File: config.mk
export PLATFORM = asap7
export DESIGN_NAME = rsa_modexp_ctrl_flat
export DESIGN_NICKNAME = d
export VERILOG_FILES = /design/src/rtl/rsa_pkg.sv /design/src/rtl/rsa_modexp_ctrl_if.sv /design/src/rtl/rsa_exp_shift_reg.sv /design/src/rtl/rsa_modexp_ctrl.sv /design/src/flat_wrapper.sv
export SDC_FILE = /design/constraint.sdc
export NUM_CORES = 2
export LEC_CHECK = 0
export ABC_AREA = 1
export BUFFER_PORTS_ARGS = -buffer_cell BUFx2_ASAP7_75t_R
export CAP_MARGIN = 10
export CELL_PAD_IN_SITES_DETAIL_PLACEMENT = 0
export CELL_PAD_IN_SITES_GLOBAL_PLACEMENT = 1
export CORE_MARGIN = 1
export CORE_UTILIZATION = 35
export CORNER = TC
export CTS_BUF_LIST = BUFx8_ASAP7_75t_R BUFx16f_ASAP7_75t_R
export CTS_CLUSTER_DIAMETER = 15
export DETAILED_ROUTE_END_ITERATION = 6
export PLACE_DENSITY = 0.65
export SETUP_SLACK_MARGIN = 15.0
export SLEW_MARGIN = 20
export SYNTH_ARGS = -nofsm -noshare
export SYNTH_HDL_FRONTEND = slang
export SYNTH_SLANG_ARGS = --single-unit
export TNS_END_PERCENT = 20
File: constraint.sdc
# times in ps, capacitances in fF
create_clock -name clk -period 535 [get_ports clk]
set_input_delay 26.75 -clock clk [delete_from_list [all_inputs] [get_ports clk]]
set_output_delay 26.75 -clock clk [all_outputs]
set_load 2 [all_outputs]
File: src/rtl/rsa_pkg.sv
// Shared constants, MonPro opcode encodings and sequencer state encoding
// for the RSA modular-exponentiation controller.
package rsa_pkg;

  localparam int unsigned DATA_WIDTH  = 32;
  localparam int unsigned ADDR_WIDTH  = 5;
  localparam int unsigned TOTAL_ADDR  = 2 ** ADDR_WIDTH;
  localparam int unsigned DATA_LENGTH = DATA_WIDTH * TOTAL_ADDR;
  localparam int unsigned BITS_W      = 11;
  localparam int unsigned CNT_W       = 12;

  typedef enum logic [2:0] {
    OP_NONE      = 3'd0,
    OP_TO_MONT   = 3'd1,
    OP_SQR       = 3'd2,
    OP_MUL       = 3'd3,
    OP_FROM_MONT = 3'd4,
    OP_LOAD_ONE  = 3'd5
  } mp_op_e;

  typedef enum logic [3:0] {
    ST_IDLE   = 4'd0,
    ST_LOAD   = 4'd1,
    ST_SCAN   = 4'd2,
    ST_ISSUE  = 4'd3,
    ST_WAIT   = 4'd4,
    ST_DONE   = 4'd5,
    ST_UNLOAD = 4'd6,
    ST_ERR    = 4'd7
  } state_e;

endpackage

File: src/rtl/rsa_modexp_ctrl_if.sv
// Operand-load stream, MonPro start/done handshake and result-read stream.
// master = sequencer side, slave = datapath side.
interface rsa_modexp_ctrl_if;
  import rsa_pkg::*;

  logic                  in_valid;
  logic                  in_ready;
  logic [DATA_WIDTH-1:0] e_input;
  logic                  op_wr_en;
  logic [ADDR_WIDTH-1:0] op_wr_addr;
  logic                  mp_start;
  mp_op_e                mp_op;
  logic                  mp_done;
  logic [ADDR_WIDTH-1:0] res_rd_addr;
  logic                  res_valid;

  modport master (
    input  in_valid, e_input, mp_done,
    output in_ready, op_wr_en, op_wr_addr, mp_start, mp_op, res_rd_addr, res_valid
  );

  modport slave (
    output in_valid, e_input, mp_done,
    input  in_ready, op_wr_en, op_wr_addr, mp_start, mp_op, res_rd_addr, res_valid
  );

endinterface

File: src/rtl/rsa_exp_shift_reg.sv
// 1024-bit exponent store: word-indexed load, 1-bit left shift toward the
// MSB, MSB tap and all-zero detect.
module rsa_exp_shift_reg
  import rsa_pkg::*;
(
  input  logic                  clk,
  input  logic                  reset,
  input  logic                  load_en,
  input  logic [ADDR_WIDTH-1:0] load_idx,
  input  logic [DATA_WIDTH-1:0] load_word,
  input  logic                  shift_en,
  output logic                  msb,
  output logic                  is_zero
);

  logic [DATA_LENGTH-1:0] exp_q;

  // Word write has priority; shifting only happens after loading is complete.
  always_ff @(posedge clk or negedge reset) begin
    if (!reset) begin
      exp_q <= '0;
    end else if (load_en) begin
      exp_q[int'(load_idx) * DATA_WIDTH +: DATA_WIDTH] <= load_word;
    end else if (shift_en) begin
      exp_q <= {exp_q[DATA_LENGTH-2:0], 1'b0};
    end
  end

  assign msb     = exp_q[DATA_LENGTH-1];
  assign is_zero = (exp_q == '0);

endmodule

File: src/rtl/rsa_modexp_ctrl.sv
// Left-to-right square-and-multiply sequencer for the MonPro datapath.
// Optional MonPro watchdog enabled by defining RSA_MP_TIMEOUT_EN.
module rsa_modexp_ctrl
  import rsa_pkg::*;
#(
  parameter int unsigned TIMEOUT_CYCLES = 4096
) (
  input  logic                     clk,
  input  logic                     reset,
  input  logic                     startInput,
  input  logic                     getResult,
  rsa_modexp_ctrl_if.master        bus,
  output logic                     busy,
  output logic                     done,
  output logic [CNT_W-1:0]         op_count,
  output logic                     err
);

  localparam logic [BITS_W-1:0] BITS_INIT = BITS_W'(DATA_LENGTH);

  state_e                state_q, state_d;
  mp_op_e                op_q, op_d;
  logic [ADDR_WIDTH-1:0] wc_q;
  logic [BITS_W-1:0]     bits_q;
  logic [CNT_W-1:0]      cnt_q;
  logic                  done_q;
  logic                  load_en, shift_en;
  logic                  exp_msb, exp_zero;
  logic                  wd_expired;

  rsa_exp_shift_reg u_exp (
    .clk       (clk),
    .reset     (reset),
    .load_en   (load_en),
    .load_idx  (wc_q),
    .load_word (bus.e_input),
    .shift_en  (shift_en),
    .msb       (exp_msb),
    .is_zero   (exp_zero)
  );

`ifdef RSA_MP_TIMEOUT_EN
  logic [31:0] wd_q;

  // Cycles spent in WAIT for the current op; cleared whenever WAIT is left.
  always_ff @(posedge clk or negedge reset) begin
    if (!reset)                 wd_q <= '0;
    else if (state_q == ST_WAIT) wd_q <= wd_q + 32'd1;
    else                        wd_q <= '0;
  end

  assign wd_expired = (wd_q == TIMEOUT_CYCLES - 1);
  assign err        = (state_q == ST_ERR);
`else
  logic unused_timeout;
  assign unused_timeout = (TIMEOUT_CYCLES != 0);
  assign wd_expired     = 1'b0;
  assign err            = 1'b0;
`endif

  // State, current opcode and the one-cycle done pulse.
  always_ff @(posedge clk or negedge reset) begin
    if (!reset) begin
      state_q <= ST_IDLE;
      op_q    <= OP_NONE;
      done_q  <= 1'b0;
    end else begin
      state_q <= state_d;
      op_q    <= op_d;
      done_q  <= (state_q == ST_WAIT) && (state_d == ST_DONE);
    end
  end

  // Word counter (load and unload), remaining exponent bits, saturating op count.
  always_ff @(posedge clk or negedge reset) begin
    if (!reset) begin
      wc_q   <= '0;
      bits_q <= '0;
      cnt_q  <= '0;
    end else begin
      if (state_q == ST_IDLE && startInput) begin
        wc_q  <= '0;
        cnt_q <= '0;
      end else if (load_en || state_q == ST_UNLOAD) begin
        wc_q <= wc_q + 5'd1;
      end
      if (state_q == ST_LOAD)  bits_q <= BITS_INIT;
      else if (shift_en)       bits_q <= bits_q - 11'd1;
      if (state_q == ST_ISSUE && cnt_q != '1) cnt_q <= cnt_q + 12'd1;
    end
  end

  // Next state and next op; every exponent shift also consumes one bit of bits_left.
  always_comb begin
    state_d  = state_q;
    op_d     = op_q;
    load_en  = 1'b0;
    shift_en = 1'b0;
    unique case (state_q)
      ST_IDLE: if (startInput) state_d = ST_LOAD;
      ST_LOAD: begin
        if (bus.in_valid) begin
          load_en = 1'b1;
          if (wc_q == '1) state_d = ST_SCAN;
        end
      end
      ST_SCAN: begin
        if (exp_zero) begin
          op_d    = OP_LOAD_ONE;
          state_d = ST_ISSUE;
        end else begin
          shift_en = 1'b1;
          if (exp_msb) begin
            op_d    = OP_TO_MONT;
            state_d = ST_ISSUE;
          end
        end
      end
      ST_ISSUE: state_d = ST_WAIT;
      ST_WAIT: begin
        if (bus.mp_done) begin
          state_d = ST_ISSUE;
          case (op_q)
            OP_FROM_MONT: state_d = ST_DONE;
            OP_LOAD_ONE:  op_d = OP_FROM_MONT;
            OP_SQR: begin
              // The squared bit is consumed here; bits_q still holds the pre-shift count.
              shift_en = 1'b1;
              if (exp_msb)                 op_d = OP_MUL;
              else if (bits_q == 11'd1)    op_d = OP_FROM_MONT;
              else                         op_d = OP_SQR;
            end
            default: op_d = (bits_q == 11'd0) ? OP_FROM_MONT : OP_SQR;
          endcase
        end else if (wd_expired) begin
          state_d = ST_ERR;
        end
      end
      ST_DONE:   if (getResult) state_d = ST_UNLOAD;
      ST_UNLOAD: if (wc_q == '1) state_d = ST_IDLE;
      ST_ERR:    state_d = ST_ERR;
      default:   state_d = ST_IDLE;
    endcase
  end

  assign bus.in_ready    = (state_q == ST_LOAD);
  assign bus.op_wr_en    = load_en;
  assign bus.op_wr_addr  = wc_q;
  assign bus.mp_start    = (state_q == ST_ISSUE);
  assign bus.mp_op       = op_q;
  assign bus.res_valid   = (state_q == ST_UNLOAD);
  assign bus.res_rd_addr = wc_q;
  assign busy            = !(state_q inside {ST_IDLE, ST_DONE, ST_ERR});
  assign done            = done_q;
  assign op_count        = cnt_q;

endmodule

File: src/flat_wrapper.sv
// flat-port wrapper written by rule: the top's interface ports become plain ports
module rsa_modexp_ctrl_flat import rsa_pkg::*;
#(
  parameter int unsigned TIMEOUT_CYCLES = 4096
)
  (clk, reset, startInput, getResult, busy, done, op_count, err, bus_in_valid, bus_e_input, bus_mp_done, bus_in_ready, bus_op_wr_en, bus_op_wr_addr, bus_mp_start, bus_mp_op, bus_res_rd_addr, bus_res_valid);
  rsa_modexp_ctrl_if bus_i ();
  input  logic clk;
  input  logic reset;
  input  logic startInput;
  input  logic getResult;
  output logic busy;
  output logic done;
  output logic [CNT_W-1:0] op_count;
  output logic err;
  input wire logic [$bits(bus_i.in_valid)-1:0] bus_in_valid;
  input wire logic [$bits(bus_i.e_input)-1:0] bus_e_input;
  input wire logic [$bits(bus_i.mp_done)-1:0] bus_mp_done;
  output wire logic [$bits(bus_i.in_ready)-1:0] bus_in_ready;
  output wire logic [$bits(bus_i.op_wr_en)-1:0] bus_op_wr_en;
  output wire logic [$bits(bus_i.op_wr_addr)-1:0] bus_op_wr_addr;
  output wire logic [$bits(bus_i.mp_start)-1:0] bus_mp_start;
  output wire logic [$bits(bus_i.mp_op)-1:0] bus_mp_op;
  output wire logic [$bits(bus_i.res_rd_addr)-1:0] bus_res_rd_addr;
  output wire logic [$bits(bus_i.res_valid)-1:0] bus_res_valid;
  assign bus_i.in_valid = bus_in_valid;
  assign bus_i.e_input = bus_e_input;
  assign bus_i.mp_done = bus_mp_done;
  assign bus_in_ready = bus_i.in_ready;
  assign bus_op_wr_en = bus_i.op_wr_en;
  assign bus_op_wr_addr = bus_i.op_wr_addr;
  assign bus_mp_start = bus_i.mp_start;
  assign bus_mp_op = bus_i.mp_op;
  assign bus_res_rd_addr = bus_i.res_rd_addr;
  assign bus_res_valid = bus_i.res_valid;
  rsa_modexp_ctrl #(.TIMEOUT_CYCLES(TIMEOUT_CYCLES)) u_core (.clk(clk), .reset(reset), .startInput(startInput), .getResult(getResult), .bus(bus_i), .busy(busy), .done(done), .op_count(op_count), .err(err));
endmodule
==> results list <==
- Cell type with the highest aggregate area in the netlist: DFFASRHQNx1
- Setup crit start: u_core.bus.op_wr_addr[2]$_DFFE_PN0P_
* Post-route DRC: 0
- Number of nets with antenna violations after routing: 0
* Outcome: complete, but fails checks
* Startpoint type of the worst setup path: flip-flop
- The post-route netlist has between 6 and 7% of its cells at a drive strength greater than 1.
* Y dimension of the die: 58.8 um
- Power spread over the standard cell area amounts to 10800 nW/um^2.
- Max-slew headroom: -8.63%
- Seq cells post-synth: 1059
* Detailed Routing Iterations Pass 1: 4
- Total via count in the routed design: between 80000 and 90000
- For this run, the number of Yosys warnings is 1.
- Fraction of registers with async set/reset: 100%
* Number of H-tree levels: 3
- The worst-case IR drop observed on VDD is 4.20 mV.
- Setup skew after layout: 14.5 ps
* Most used cell, CP: NOR2x2
* Cell family with most CP delay: simple AND/OR/NAND/NOR gates
* Mean area per synthesized cell: between 0.1 and 0.15 sq um
* Number of library cell types mapped by synthesis: 41
- By instance count, the leading cell after synthesis is NOR2x1.
- Length of routed wiring on M2: 12400 um
* Slowest library cell on the worst path: DFFASRHQNx1
* Tcrit/Tclk final: between 90 and 100%
- Data on the critical path arrives at its endpoint at 608 ps.
- Area share of the leading cell type in the synthesized netlist: 35.6%
* F_max: 1.89 GHz
- The number of buffers and inverters on the critical path is 4.
- In this run the critical register-to-register path is launched from u_core.bus.op_wr_addr[2]$_DFFE_PN0P_.
* Final Slew Violations: 62
- Synth Cell Area: 1130 sq um
- Unrepaired setup endpoints after global routing: yes
* Maximum fanout along the worst path: 63
- I/O Buffers: between 60 and 70
* Amount of wire on M3 after detailed routing: 16100 um
* Worst setup EP type: flip-flop
- Crit-path max cell delay: about 79 ps
- In the post-synthesis netlist, the biggest area contributors are DFFASRHQNx1 36%, NOR2x1 21%, AOI21x1 11%.
- Critical path type: flip-flop to flip-flop
- Global routing used between 10 and 15% of the available tracks.
- Area added between synthesis and finish: 6.72%
- The repair_antennas step left the layout with diodes totalling 0.
- Final sum of negative setup slack: 0 ps
- Minimum clock period: 530 ps
* Final WL: 32500 um
* Clock tree buffer depth: 3
- Later-pin clock latency in the skew report: 98 ps
- Clock-pin slew was measured on the worst setup and hold paths at around 17 ps.
* Floorplan die width: 58.8 um
- Cell types with the highest counts after synthesis: 2729 x NOR2x1, 1114 x INVx1, 1105 x NAND2x1
- First-pass GRT wire length: 46700 um
* Via-per-instance ratio: 8.10
- Buffers inserted during clock tree synthesis total slightly below 70.
- The number of cells on the worst reg-to-reg path is 12.
- Sequential cell area fraction in the yosys report: 35.6%
- Number of global-route vias before repair: 75000
* Violation count after the first detailed-routing iteration: 1891
* Pin count of the biggest net entering global routing: 178
- The startpoint identified for the worst hold timing path is bus_e_input[0].
- Flip-flop cell with the highest count after synthesis: DFFASRHQNx1
* Weighted congestion reported at the end of routability-driven placement: 0.574
- CTS tree: built
- The tree is rooted in a BUFx16f.
- In the final design database the tool counted a little under 10000 nets.
- Area of the die: between 3000 and 4000 sq um
- Post-synthesis cell count: 9087
- Final design utilization: 37.6%
* Number of filler instances in the final layout: 15800
* Setup-failing EPs final: 0
* Detail-routed net length per standard cell: 3.08 um
- The final reports fail on slew limit.
- Data required, critical path: 613 ps
- Detailed placement ended at an HPWL of 20000 um.
* Starting density of the core: 35.2%
- Timing analysis after detailed placement gives a worst setup slack of 18.2 ps.
* Crit. path cell count: 12
* Final WS setup: approximately 4.8 ps
- Setup slack of the worst register-to-register path: 5 ps
* Max_cap viols: 0
* Class of the worst hold path: input port to flip-flop
- The number of failing hold endpoints at the final stage came to 0.
* Final global-route overflow total: 0
- 70 I/O pins were placed.
- Core area: 3200 sq um
* Crit-path cells: INVx1 > NOR2x2 > NAND2x2 > NOR2x2 > INVx3 > AND3x4 > INVx2 > OR4x1 > BUFx10 > OAI22x1 > AOI21x1 > NOR2x1
- The floorplan has 209 rows.
- The analysis attributes to cell leakage a power of 791 nW.
- Count of clock tree sinks: about 1100
- At the pin with the least slew margin, the transition time is 348 ps.
* Cell depth of the worst hold path: 3
* M4 WL: 3590 um
-- sequential cells by signal (all words and copies together), names as in the netlist --
| signal | flops |
|---|---|
| u_core.op_count | 12 |
| u_core.done | 1 |
| u_core.state_q | 3 |
| u_core.bus.op_wr_addr | 5 |
| u_core.u_exp.exp_q | 1024 |
| u_core.bus.mp_op | 3 |
| u_core.bits_q | 11 |
-- layout by cell type, fill, tap and decap left out, types with 30 or more instances in the layout --
cell | Yosys | final
BUFx2 | 558 | 99
INVx2 | 8 | 30
BUFx6f | 68 | 86
OAI22x1 | 67 | 67
INVx1 | 1114 | 1115
DFFASRHQNx1 | 1059 | 1059
NAND2x1 | 1105 | 1103
AOI21x1 | 1030 | 1030
OAI21x1 | 30 | 30
AND3x1 | 108 | 108
TIEHIx1 | 1 | 1059
AO22x1 | 325 | 325
BUFx3 | 74 | 177
AO32x1 | 635 | 635
BUFx16f | 0 | 69
NOR2x1 | 2729 | 2727
-- metrics by stage --
stage	cells	hold slack [ps]	total power, W	cell area, sq um
after floorplan	10100	5.59	0.0102	1170
after global placement	10400	42.0	0.0109	1170
after detailed placement	10400	42.0	0.0109	1170
after CTS	10500	0.279	0.0128	1200
after global routing	10600	15.4	0.0134	1200
final	10600	20.8	0.0129	1200
-- layer usage --
layer / share of wire (%) / GRT usage [%]
M4: 11 / 2.65
M7: 0 / 0
M2: 38 / 26.4
M5: 1.6 / 1.15
M3: 49 / 22.6
M6: 0 / 0
-- timing repair --
action	4_1_cts	5_1_grt
gates cloned	0	4
setup buffers	0	28
hold buffers	32	0
gates resized for setup	3	31
endpoints found under the hold margin	408	0
setup endpoints to repair	44	786
-- kinds of logic (layout without fill, tap and decap cells) --
kind of cell | Yosys count | after routing | share of synthesized area, %
and+or+nand+nor | 4045 | 4045 | 31.9
other | 2 | 1060 | 0.00776
buffers and inverters | 1854 | 1649 | 9.90
AOI/OAI and AO/OA | 2113 | 2113 | 22.4
DFF | 1059 | 1059 | 35.6
xor gates and xnor gates | 14 | 14 | 0.199
-- report_power, final --
group	switching, W	internal [W]	total, W
logic	0.00402	0.00234	0.00636
clock network	0.000938	0.000998	0.00194
registers	0.000886	0.00376	0.00464
-- path summary, 6_finish.rpt --
check,endpoint
worst min register to register,u_core.op_count[9]$_DFFE_PN0P_
worst min-delay path,u_core.u_exp.exp_q[0]$_DFFE_PN0P_
worst max-delay path,u_core.u_exp.exp_q[181]$_DFFE_PN0P_
worst max register to register,u_core.u_exp.exp_q[181]$_DFFE_PN0P_
max in group asynchronous,u_core.u_exp.exp_q[233]$_DFFE_PN0P_
min in group asynchronous,u_core.u_exp.exp_q[194]$_DFFE_PN0P_
-- cell type report --
cell class	count	area, sq um	area share, %
Clock inverter	38	2.96	0.246
Timing Repair Buffer	404	45.4	3.77
Sequential cell	1059	401	33.4
Clock buffer	83	24.6	2.04
Inverter	1124	49.5	4.11
Tap cell	629	18.3	1.52
Multi-Input combinational cell	6172	615	51.1
Tie cell	1060	46.4	3.85
-- worst register-to-register path, stage by stage, from the launching register on --
cell	delay, ps
DFFASRHQNx1	79
INVx1	31
NOR2x2	23
NAND2x2	24
NOR2x2	18
INVx3	32
AND3x4	53
INVx2	18
OR4x1	55
BUFx10	45
OAI22x1	103
AOI21x1	17
NOR2x1	17
Note: power is estimated with default switching activity, not from simulation.
